[config.mk]
export PLATFORM = asap7
export DESIGN_NAME = sfp_link_sequencer
export DESIGN_NICKNAME = d
export VERILOG_FILES = /design/src/rtl/sfp_seq_pkg.sv /design/src/rtl/sfp_port_seq.sv /design/src/rtl/sfp_link_sequencer.sv
export SDC_FILE = /design/constraint.sdc
export NUM_CORES = 1
export LEC_CHECK = 0
export BUFFER_PORTS_ARGS = -buffer_cell BUFx2_ASAP7_75t_R
export CORE_MARGIN = 1.5
export CORE_UTILIZATION = 25
export CORNER = TC
export DETAILED_ROUTE_END_ITERATION = 10
export PLACE_DENSITY = 0.38
export SLEW_MARGIN = 5
export SYNTH_ARGS = -nofsm -noshare
export SYNTH_HDL_FRONTEND = slang
export SYNTH_SLANG_ARGS = --single-unit
[constraint.sdc]
# times in ps, capacitances in fF
create_clock -name sys_clk -period 420 [get_ports sys_clk]
set_input_delay 42 -clock sys_clk [delete_from_list [all_inputs] [get_ports sys_clk]]
set_output_delay 42 -clock sys_clk [all_outputs]
set_load 1 [all_outputs]
[src/rtl/sfp_seq_pkg.sv]
// Shared state encodings and sizing helpers for the SFP link sequencer.
package sfp_seq_pkg;

    typedef enum logic [1:0] {
        G_IDLE,
        G_QPLL_RST,
        G_WAIT_LOCK,
        G_READY
    } g_state_t;

    typedef enum logic [2:0] {
        P_RESET,
        P_GT_RST,
        P_WAIT_DONE,
        P_WAIT_LOCK,
        P_MAC_RST,
        P_UP
    } p_state_t;

    localparam logic [7:0] CNT_SAT = 8'hFF;

    function automatic int unsigned max2(input int unsigned a, input int unsigned b);
        return (a > b) ? a : b;
    endfunction

    // Bits needed for a down-counter that must be able to hold max_val.
    function automatic int cnt_width(input int unsigned max_val);
        return $clog2(max_val + 1);
    endfunction

endpackage

[src/rtl/sfp_port_seq.sv]
// Per-port GT/PCS/MAC bring-up FSM with block-lock debounce and link-drop counter.
module sfp_port_seq
    import sfp_seq_pkg::*;
#(
    parameter int GT_RST_CYCLES  = 64,
    parameter int MAC_RST_CYCLES = 16,
    parameter int LOCK_TIMEOUT   = 100000,
    parameter int DEBOUNCE       = 1024
) (
    input  logic       sys_clk,
    input  logic       sys_rstn,
    input  logic       qpll_ready,
    input  logic       gt_reset_done_s,
    input  logic       block_lock_s,
    output logic       gt_tx_reset,
    output logic       gt_rx_reset,
    output logic       mac_rstn,
    output logic       link_up,
    output logic [7:0] link_drop_cnt
);

    localparam int P_TW = cnt_width(max2(max2(GT_RST_CYCLES, MAC_RST_CYCLES), LOCK_TIMEOUT));
    localparam int D_W  = cnt_width(DEBOUNCE);
    localparam logic [D_W-1:0] DEB_LAST = D_W'(DEBOUNCE - 1);

    p_state_t        p_state;
    p_state_t        p_next;
    logic [P_TW-1:0] p_timer;
    logic [D_W-1:0]  deb_cnt;
    logic            drop_evt;

    function automatic logic [P_TW-1:0] p_reload(input p_state_t s);
        case (s)
            P_GT_RST:    return P_TW'(GT_RST_CYCLES - 1);
            P_WAIT_DONE: return P_TW'(LOCK_TIMEOUT - 1);
            P_WAIT_LOCK: return P_TW'(LOCK_TIMEOUT - 1);
            P_MAC_RST:   return P_TW'(MAC_RST_CYCLES - 1);
            default:     return '0;
        endcase
    endfunction

    // Lock conditions are tested ahead of the timer so a late lock still wins.
    always_comb begin
        p_next   = p_state;
        drop_evt = 1'b0;
        if (!qpll_ready) begin
            p_next = P_RESET;
        end else begin
            case (p_state)
                P_RESET:     p_next = P_GT_RST;
                P_GT_RST:    if (p_timer == '0) p_next = P_WAIT_DONE;
                P_WAIT_DONE: begin
                    if (gt_reset_done_s)     p_next = P_WAIT_LOCK;
                    else if (p_timer == '0)  p_next = P_GT_RST;
                end
                P_WAIT_LOCK: begin
                    if (block_lock_s)        p_next = P_MAC_RST;
                    else if (p_timer == '0)  p_next = P_GT_RST;
                end
                P_MAC_RST: begin
                    if (!block_lock_s)       p_next = P_WAIT_LOCK;
                    else if (p_timer == '0)  p_next = P_UP;
                end
                P_UP: begin
                    if (!block_lock_s && deb_cnt == DEB_LAST) begin
                        p_next   = P_WAIT_LOCK;
                        drop_evt = 1'b1;
                    end
                end
                default:     p_next = P_RESET;
            endcase
        end
    end

    // Outputs are decoded from the next state so they change on the same edge as the state.
    always_ff @(posedge sys_clk or negedge sys_rstn) begin
        if (!sys_rstn) begin
            p_state       <= P_RESET;
            p_timer       <= '0;
            deb_cnt       <= '0;
            gt_tx_reset   <= 1'b1;
            gt_rx_reset   <= 1'b1;
            mac_rstn      <= 1'b0;
            link_up       <= 1'b0;
            link_drop_cnt <= '0;
        end else begin
            p_state <= p_next;
            if (p_next != p_state) begin
                p_timer <= p_reload(p_next);
            end else if (p_timer != '0) begin
                p_timer <= p_timer - P_TW'(1);
            end
            if (p_state == P_UP && p_next == P_UP && !block_lock_s) begin
                deb_cnt <= deb_cnt + D_W'(1);
            end else begin
                deb_cnt <= '0;
            end
            gt_tx_reset <= (p_next == P_RESET) || (p_next == P_GT_RST);
            gt_rx_reset <= (p_next == P_RESET) || (p_next == P_GT_RST);
            mac_rstn    <= (p_next == P_UP);
            link_up     <= (p_next == P_UP);
            if (drop_evt && link_drop_cnt != CNT_SAT) begin
                link_drop_cnt <= link_drop_cnt + 8'd1;
            end
        end
    end

endmodule

[src/rtl/sfp_link_sequencer.sv]
// 10G SFP subsystem bring-up: input synchronizers, shared QPLL sequencing and per-port sequencers.
module sfp_link_sequencer
    import sfp_seq_pkg::*;
#(
    parameter int NUM_PORTS       = 2,
    parameter int QPLL_RST_CYCLES = 128,
    parameter int GT_RST_CYCLES   = 64,
    parameter int MAC_RST_CYCLES  = 16,
    parameter int LOCK_TIMEOUT    = 100000,
    parameter int DEBOUNCE        = 1024
) (
    input  logic                   sys_clk,
    input  logic                   sys_rstn,
    input  logic                   enable,
    input  logic                   qpll_lock,
    output logic                   qpll_reset,
    output logic                   qpll_ready,
    input  logic [NUM_PORTS-1:0]   gt_reset_done,
    input  logic [NUM_PORTS-1:0]   block_lock,
    output logic [NUM_PORTS-1:0]   gt_tx_reset,
    output logic [NUM_PORTS-1:0]   gt_rx_reset,
    output logic [NUM_PORTS-1:0]   mac_rstn,
    output logic [NUM_PORTS-1:0]   link_up,
    output logic [7:0]             qpll_fail_cnt,
    output logic [8*NUM_PORTS-1:0] link_drop_cnt
);

    localparam int G_TW = cnt_width(max2(QPLL_RST_CYCLES, LOCK_TIMEOUT));

    logic [1:0]           qpll_lock_sync;
    logic                 qpll_lock_s;
    logic [NUM_PORTS-1:0] done_meta;
    logic [NUM_PORTS-1:0] done_s;
    logic [NUM_PORTS-1:0] lock_meta;
    logic [NUM_PORTS-1:0] lock_s;

    g_state_t        g_state;
    g_state_t        g_next;
    logic [G_TW-1:0] g_timer;
    logic            g_timeout_evt;

    // All GT status lines are asynchronous to sys_clk.
    always_ff @(posedge sys_clk or negedge sys_rstn) begin
        if (!sys_rstn) begin
            qpll_lock_sync <= '0;
            done_meta      <= '0;
            done_s         <= '0;
            lock_meta      <= '0;
            lock_s         <= '0;
        end else begin
            qpll_lock_sync <= {qpll_lock_sync[0], qpll_lock};
            done_meta      <= gt_reset_done;
            done_s         <= done_meta;
            lock_meta      <= block_lock;
            lock_s         <= lock_meta;
        end
    end

    assign qpll_lock_s = qpll_lock_sync[1];

    function automatic logic [G_TW-1:0] g_reload(input g_state_t s);
        case (s)
            G_QPLL_RST:  return G_TW'(QPLL_RST_CYCLES - 1);
            G_WAIT_LOCK: return G_TW'(LOCK_TIMEOUT - 1);
            default:     return '0;
        endcase
    endfunction

    always_comb begin
        g_next        = g_state;
        g_timeout_evt = 1'b0;
        if (!enable) begin
            g_next = G_IDLE;
        end else begin
            case (g_state)
                G_IDLE:      g_next = G_QPLL_RST;
                G_QPLL_RST:  if (g_timer == '0) g_next = G_WAIT_LOCK;
                G_WAIT_LOCK: begin
                    if (qpll_lock_s) begin
                        g_next = G_READY;
                    end else if (g_timer == '0) begin
                        g_next        = G_QPLL_RST;
                        g_timeout_evt = 1'b1;
                    end
                end
                G_READY:     if (!qpll_lock_s) g_next = G_QPLL_RST;
                default:     g_next = G_IDLE;
            endcase
        end
    end

    always_ff @(posedge sys_clk or negedge sys_rstn) begin
        if (!sys_rstn) begin
            g_state       <= G_IDLE;
            g_timer       <= '0;
            qpll_reset    <= 1'b1;
            qpll_ready    <= 1'b0;
            qpll_fail_cnt <= '0;
        end else begin
            g_state <= g_next;
            if (g_next != g_state) begin
                g_timer <= g_reload(g_next);
            end else if (g_timer != '0) begin
                g_timer <= g_timer - G_TW'(1);
            end
            qpll_reset <= (g_next == G_IDLE) || (g_next == G_QPLL_RST);
            qpll_ready <= (g_next == G_READY);
            if (g_timeout_evt && qpll_fail_cnt != CNT_SAT) begin
                qpll_fail_cnt <= qpll_fail_cnt + 8'd1;
            end
        end
    end

    for (genvar i = 0; i < NUM_PORTS; i++) begin : g_port
        sfp_port_seq #(
            .GT_RST_CYCLES  (GT_RST_CYCLES),
            .MAC_RST_CYCLES (MAC_RST_CYCLES),
            .LOCK_TIMEOUT   (LOCK_TIMEOUT),
            .DEBOUNCE       (DEBOUNCE)
        ) u_port (
            .sys_clk         (sys_clk),
            .sys_rstn        (sys_rstn),
            .qpll_ready      (qpll_ready),
            .gt_reset_done_s (done_s[i]),
            .block_lock_s    (lock_s[i]),
            .gt_tx_reset     (gt_tx_reset[i]),
            .gt_rx_reset     (gt_rx_reset[i]),
            .mac_rstn        (mac_rstn[i]),
            .link_up         (link_up[i]),
            .link_drop_cnt   (link_drop_cnt[8*i +: 8])
        );
    end

endmodule

==> results of run 1 <==
==> per-stage QoR <==
stage | std cells | worst slack [ps] | power, µW | hold slack (ps)
after CTS | 1000 | 26.4 | 1040 | 1.31
after detailed placement | 947 | 26.8 | 651 | 47.3
final | 1001 | 25.4 | 1030 | 5.48
after floorplan | 761 | 32.9 | 608 | 15.3
after global placement | 947 | 30.1 | 648 | 46.7
after global routing | 1001 | 14.9 | 1070 | 0.142
==> Yosys cell counts (all sizes together) <==
library cell,n
OA33,1
AOI221,4
XNOR2,43
AO21,43
OA21,23
AOI211,3
DFFASRHQN,121
AO221,1
TIEHI,1
OR4,13
AO211,2
AOI22,1
AND4,23
BUF,30
OAI22,1
INV,59
AO31,2
OR2,13
NAND2,33
AO32,9
OAI21,16
OR3,26
AND3,46
AND2,46
OA211,7
NOR3,3
AND5,10
XOR2,6
NOR2,26
OA22,1
OR5,6
AO22,2
AOI21,14
OA31,3
NAND3,3
==> routing by layer <==
layer | vias up | wire length, µm | track usage [%] | share of wire [%]
M5 | 0 | 34 | 1.16 | 1.7
M6 | 0 | 0 | 0 | 0
M1 | 2510 | - | - | -
M4 | 37 | 111 | 1.83 | 5.5
M7 | - | 0 | 0 | 0
M3 | 211 | 990 | 9.57 | 49
M2 | 3823 | 872 | 10.8 | 43
==> power groups by stage <==
stage                     combinational [µW]  sequential, µW  clock [µW]
final                                    269             379         380
after global routing                     283             384         402
after detailed placement                 266             385           0
after CTS                                270             380         390
after floorplan                          231             377           0
after global placement                   263             385           0
==> flip-flops by register name, summed over array words and instances (netlist names), 2 cells and up <==
name	flops
done_s	2
g_port.u_port.p_state	6
lock_s	2
lock_meta	2
g_timer	17
g_port.u_port.p_timer	34
done_meta	2
g_port.u_port.deb_cnt	22
g_port.u_port.link_drop_cnt	16
qpll_fail_cnt	8
g_port.u_port.mac_rstn	2
qpll_lock_sync	2
g_port.u_port.gt_tx_reset	2
g_state	2
==> logic make-up (layout without fill, tap and decap cells) <==
kind of cell	after synthesis	count (layout)	share of synthesized area (%)
flip-flops	121	121	46.8
buffers and inverters	89	185	4.97
other	1	121	0.0446
XOR/XNOR	49	49	8.04
AO/OA/AOI/OAI	133	133	15.7
AND/OR/NAND/NOR	248	248	24.4
==> layout make-up <==
class / instances / area (µm²) / share of cell area [%]
timing repair buffer: 94 / 7.44 / 6.31
tie: 121 / 5.29 / 4.49
clock buffer: 21 / 4.18 / 3.55
clock inverter: 11 / 1.02 / 0.866
tap: 144 / 4.20 / 3.56
sequential: 121 / 45.9 / 38.9
multi-input combinational: 430 / 47.3 / 40.1
inverter: 59 / 2.58 / 2.19
==> critical path: stages, from the launching register on <==
cell,delay (ps)
DFFASRHQNx1,73
AND5x2,52
AND4x2,49
AND5x2,56
AND5x2,52
NAND2x2,18
OR4x1,41
XNOR2x2,30
==> how the worst max path moves through the flow <==
stage | from | end | slack (ps) | cells past startpoint
after floorplan | g_port[1].u_port.deb_cnt[0] | g_port[1].u_port.link_drop_cnt[6] | 33 | 8
after CTS | g_timer[3] | qpll_fail_cnt[3] | 26 | 7
after global routing | g_timer[1] | qpll_fail_cnt[3] | 15 | 7
final | g_timer[1] | qpll_fail_cnt[3] | 25 | 7
after detailed placement | g_timer[1] | qpll_fail_cnt[4] | 27 | 7
after global placement | g_timer[3] | qpll_fail_cnt[4] | 30 | 7
==> layout by cell type (no fill, tap or decap), drive strengths merged <==
cell,count
DFFASRHQN,121
TIEHI,121
BUF,115
INV,70
AND2,46
AND3,46
AO21,43
XNOR2,43
NAND2,33
OR3,26
NOR2,26
OA21,23
AND4,23
OAI21,16
AOI21,14
OR2,13
OR4,13
AND5,10
AO32,9
OA211,7
XOR2,6
OR5,6
AOI221,4
NOR3,3
AOI211,3
NAND3,3
OA31,3
AO31,2
AO211,2
AO22,2
OA33,1
AOI22,1
AO221,1
OAI22,1
OA22,1
==> impl_results.md, run 1 <==
- Outcome: finished, final reports clean
- Switching share of power: 32.3%
- Initial Utilization: about 26%
- Hold Buf Count CTS: 21
- Unrepaired setup endpoints after global routing: false
- Design Area, Final: around 120 µm²
- Relative slew slack: 47.5%
- Mapped Cells: between 600 and 700
- Detail-routed via count per cell: around 6.6
- Comb power frac: 26.2%
- # nets final: roughly 850
- Synth Register Bits: ~120
- Yosys top cell by area: DFFASRHQNx1
- Worst-path clk slew: around 15 ps
- Clock insertion delay at the later pin of the skew report: 86 ps
- Root Buffer: BUFx4
- CTS tree: built
- Total GRT Usage: roughly 4.8%
- Die area: roughly 520 µm²
- Max IR drop VDD: between 2 and 2.5 mV
- Grt total ovfl: 0
- Hold Fails Final Rpt: 0
- Routed Wire Length: approximately 2000 µm
- Drt first pass iters: 3
- Lkg Pwr: around 0.09 µW
- Setup Skew: roughly 5.6 ps
- Mapped Area: a little under 100 µm²
- Via count: 6581
- Clk pwr share: a little under two fifths
- Clk buf depth: 2
- Placer Congestion: 0.532
- Filler instances: about 1800
- H-tree Lvls: 4
- CP required: between 400 and 500 ps
- Fmax: ~2.5 GHz
- Placeable Area: around 380 µm²
- Sequential power share: roughly 37%
- Row count: 72
- Port-buffer cells: between 40 and 50
- Min Tclk post-route: ~400 ps
- Vias in the first global route: between 6000 and 7000
- Crit path arrival time: ~460 ps
- Reg2Reg Depth: 7
- PwrDens: approximately 8700 mW/mm²
- Worst setup EP type: register
- Worst-margin pin slew: between 150 and 200 ps
- Seq/Total Area, Yosys: a little under half
- Placed cell area: 111 µm²
- Final setup vio count: 0
- Reg2reg end: qpll_fail_cnt[3]
- Fin util: a little under a third
- Synth-to-Final Area Change: 20.2%
- Worst min-delay path class: in2async
- # diodes: 0
- Setup bufs post-CTS: 0
- CP Launch Type: register
- Syn avg cell area: 0.153 µm²
- Number of clock sinks: 121
- Setup_tns: 0 ps
- Critical path type: reg2reg
- Maxcap violations: 0
- # IOs: between 40 and 50
- Total internal power: around 700 µW
- Post-DP HPWL: ~1500 µm
- Initial DRC count: 85
- First-pass GRT wire length: around 3300 µm
- Largest net degree at the start of global routing: 36
- Layout cell share with drive strength beyond 1: between 30% and 40%
- Final period utilization: 94.0%
- Die span in y: 22.8 µm
- Slack of the worst reg-to-reg path: roughly 25 ps
- RR Startpoint: g_timer[1]
- Max-slew violations: 0
- Wire per inst: ~2 µm
- Sw power: 333 µW
- Die X: ~23 µm
- Yosys warns: 1
- Post-route DRC: 0
- Area share of the largest cell type after synthesis: 46.8%
- Synth area leaders: DFFASRHQNx1 47%, XNOR2x2 6.7%, AND2x2 4.1%
- Crit-path max FO: 7
- Final antenna-violating net count: 0
- Unique masters post-synth: 45
- Post-CTS sizing: 0
- Total CTS buffers: 17
Note: power is estimated with default switching activity, not from simulation.
==> run 2, diff against run 1 <==
--- a/config.mk
+++ b/config.mk
@@ -5,6 +5,7 @@
 export SDC_FILE = /design/constraint.sdc
 export NUM_CORES = 1
 export LEC_CHECK = 0
+export ABC_AREA = 1
 export BUFFER_PORTS_ARGS = -buffer_cell BUFx2_ASAP7_75t_R
 export CORE_MARGIN = 1.5
 export CORE_UTILIZATION = 25
==> run 2 against run 1 <==
Compared with the run above:
- global-route usage shrank 0.14 points
- critical path depth grew 4
- largest power group is now sequential cells
- total power grew 8.3%
- worst hold slack gained 4.7 ps
- first-iteration DRC count grew 22%
- highest routed layer unchanged
- routed wire length shrank 0.50%
- critical endpoint is now g_timer[4]
==> impl_results.md, run 2 <==
- Crit-path max FO: 11
- Switching share of power: 33.7%
- CTS tree: built
- Detail-routed via count per cell: 5.92
- Max-slew violations: 0
- Hold Fails Final Rpt: 0
- H-tree Lvls: 4
- Sw power: 375 µW
- Total GRT Usage: between 4 and 5%
- Routed Wire Length: around 2000 µm
- Worst min-delay path class: in2async
- Clock insertion delay at the later pin of the skew report: around 89 ps
- Area share of the largest cell type after synthesis: about 44%
- Filler instances: between 1500 and 2000
- Top post-synthesis cells by count: 121 x DFFASRHQNx1, 109 x INVx1, 72 x NAND2x1, 57 x NOR2x1, 52 x AND3x1
- Largest net degree at the start of global routing: 45
- Max reg flops: 34
- Grt total ovfl: 0
- Vias in the first global route: between 6000 and 7000
- Setup Skew: roughly 6.1 ps
- Synth Register Bits: 121
- DP Cell Count: 1037
- Mapped Cells: 711
- Sequential power share: between 30% and 40%
- Critical path type: reg2reg
- Syn avg cell area: approximately 0.15 µm²
- Worst setup EP type: register
- Initial DRC count: 104
- Min Tclk post-route: ~400 ps
- Final antenna-violating net count: 0
- Outcome: finished, final reports clean
- Clk pwr share: 34.4%
- Worst-margin pin slew: 146 ps
- Final setup vio count: 0
- # nets final: roughly 940
- Die X: between 20 and 25 µm
- Slack of the worst reg-to-reg path: 23 ps
- Unrepaired setup endpoints after global routing: false
- Placeable Area: about 410 µm²
- Final period utilization: 94.6%
- Setup_tns: 0 ps
- Die area: about 550 µm²
- CP Launch Type: register
- Register area: about 46 µm²
- Count leader, synth: DFFASRHQNx1
- Post-Layout Cell Count: 1096
- Top reg by flops: g_port.u_port.p_timer
- Synth area leaders: DFFASRHQNx1 44%, NAND2x1 6.1%, XOR2x2 4.9%
- PwrDens: approximately 9000 mW/mm²
- Placed cell area: 118 µm²
- # IOs: between 40 and 50
- Design Area, Final: approximately 130 µm²
- First-pass GRT wire length: about 3200 µm
- Drt first pass iters: 3
- Max IR drop VDD: about 2.1 mV
- Lkg Pwr: roughly 0.095 µW
- Yosys top cell by area: DFFASRHQNx1
- Fmax: about 2.5 GHz
- Worst-path clk slew: between 10 and 15 ps
- Synth-to-Final Area Change: 20.8%
- CP required: roughly 480 ps
- Top Registers: g_port.u_port.p_timer (34), g_port.u_port.deb_cnt (22), g_timer (17)
- Ys async rst share: 100%
- # diodes: 0
- Clk buf depth: 2
- Maxcap violations: 0
- Die span in y: approximately 23 µm
- Via count: roughly 6500
- Total internal power: about 740 µW
- Post-DP HPWL: between 1000 and 1500 µm
- Comb power frac: 31.2%
- Relative slew slack: 54.3%
- Area of the multi-input gates: about 51 µm²
- Root Buffer: BUFx4
- Initial Utilization: 25.2%
- Port-buffer cells: 41
- Crit path arrival time: 462 ps
- Total CTS buffers: 17
- Seq/Total Area, Yosys: 44.2%
- Synth Flop Type: DFFASRHQNx1
- Row count: 75
- Post-route DRC: 0
- Unique masters post-synth: 35
- Mapped Area: 104 µm²
- Most frequent cells in the layout: 121 x DFFASRHQNx1, 121 x TIEHIx1, 109 x INVx1
- Number of clock sinks: between 100 and 150
- Wire per inst: roughly 1.8 µm
- Yosys warns: 1
- Layout cell share with drive strength beyond 1: 27.6%
- Placer Congestion: 0.527
run 2: metrics by stage:
| step | util [%] | setup slack (ps) | hold slack [ps] | power, µW |
|---|---|---|---|---|
| final | 30.4 | 22.9 | 10.2 | 1110 |
| after global routing | 30.4 | 3.01 | 4.36 | 1160 |
| after CTS | 30.3 | 13.2 | 0.789 | 1130 |
| after detailed placement | 28.6 | 15.3 | 47.5 | 734 |
| after global placement | 28.6 | 16.7 | 47.3 | 737 |
| after floorplan | - | 5.70 | 15.3 | 682 |
run 2: power by group through the flow:
stage	combinational, µW	clock (µW)	sequential (µW)
3_3_place_gp	347	0	391
3_5_place_dp	344	0	389
4_1_cts	351	393	384
6_report	348	383	383
5_1_grt	367	407	388
2_1_floorplan	293	0	389
run 2: layer usage:
| metal | track usage (%) | vias to the layer above | share of wire, % | wire [µm] |
|---|---|---|---|---|
| M3 | 8.67 | 149 | 48 | 956 |
| M7 | 0 | - | 0 | 0 |
| M5 | 1.96 | 0 | 3.1 | 61 |
| M6 | 0 | 0 | 0 | 0 |
| M1 | - | 2594 | - | - |
| M4 | 1.77 | 54 | 4.7 | 94 |
| M2 | 10.5 | 3692 | 44 | 887 |
run 2: worst max-delay path, cell delays in order (launching register included):
cell,delay (ps)
DFFASRHQNx1,74
NAND3x2,34
NOR2x2,19
NAND2x2,21
NOR3x2,22
NAND3x2,25
NAND2x2,16
NOR2x1,22
NOR3x1,18
OAI21x1,43
NOR2x2,52
AOI21x1,22
run 2: final cells by class:
type	instances	area share, %
Clock buffer	24	3.65
Multi-Input combinational cell	458	41.1
Tap cell	150	3.49
Clock inverter	8	0.547
Timing Repair Buffer	100	6.32
Inverter	114	4.07
Tie cell	121	4.22
Sequential cell	121	36.6
run 2: kinds of logic (layout without fill, tap and decap cells):
| family | count (synthesis) | count (layout) | share of synthesized area [%] |
|---|---|---|---|
| buf+inv | 131 | 246 | 6.38 |
| xor+xnor | 48 | 48 | 7.42 |
| flops | 121 | 121 | 44.2 |
| other cells | 1 | 121 | 0.0421 |
| compound gates | 132 | 132 | 14.3 |
| simple gates | 278 | 278 | 27.7 |
run 2: what timing repair did:
item,CTS,global route
setup buffers,0,1
endpoints found under the hold margin,62,1
hold buffers,25,1
gates resized for setup,0,3
endpoints found under the setup margin,0,5
run 2: path summary, 6_finish.rpt:
check	start	to	cells after the start
worst max-delay path	g_timer[2]	g_timer[4]	11
worst min-delay path	sys_rstn	g_port[1].u_port.p_timer[7]	3
worst max register to register	g_timer[2]	g_timer[4]	11
worst min register to register	done_meta[1]	done_s[1]	1
max in group asynchronous	sys_rstn	g_port[0].u_port.link_drop_cnt[7]	4
min in group sys_clk	enable	g_state[0]	5
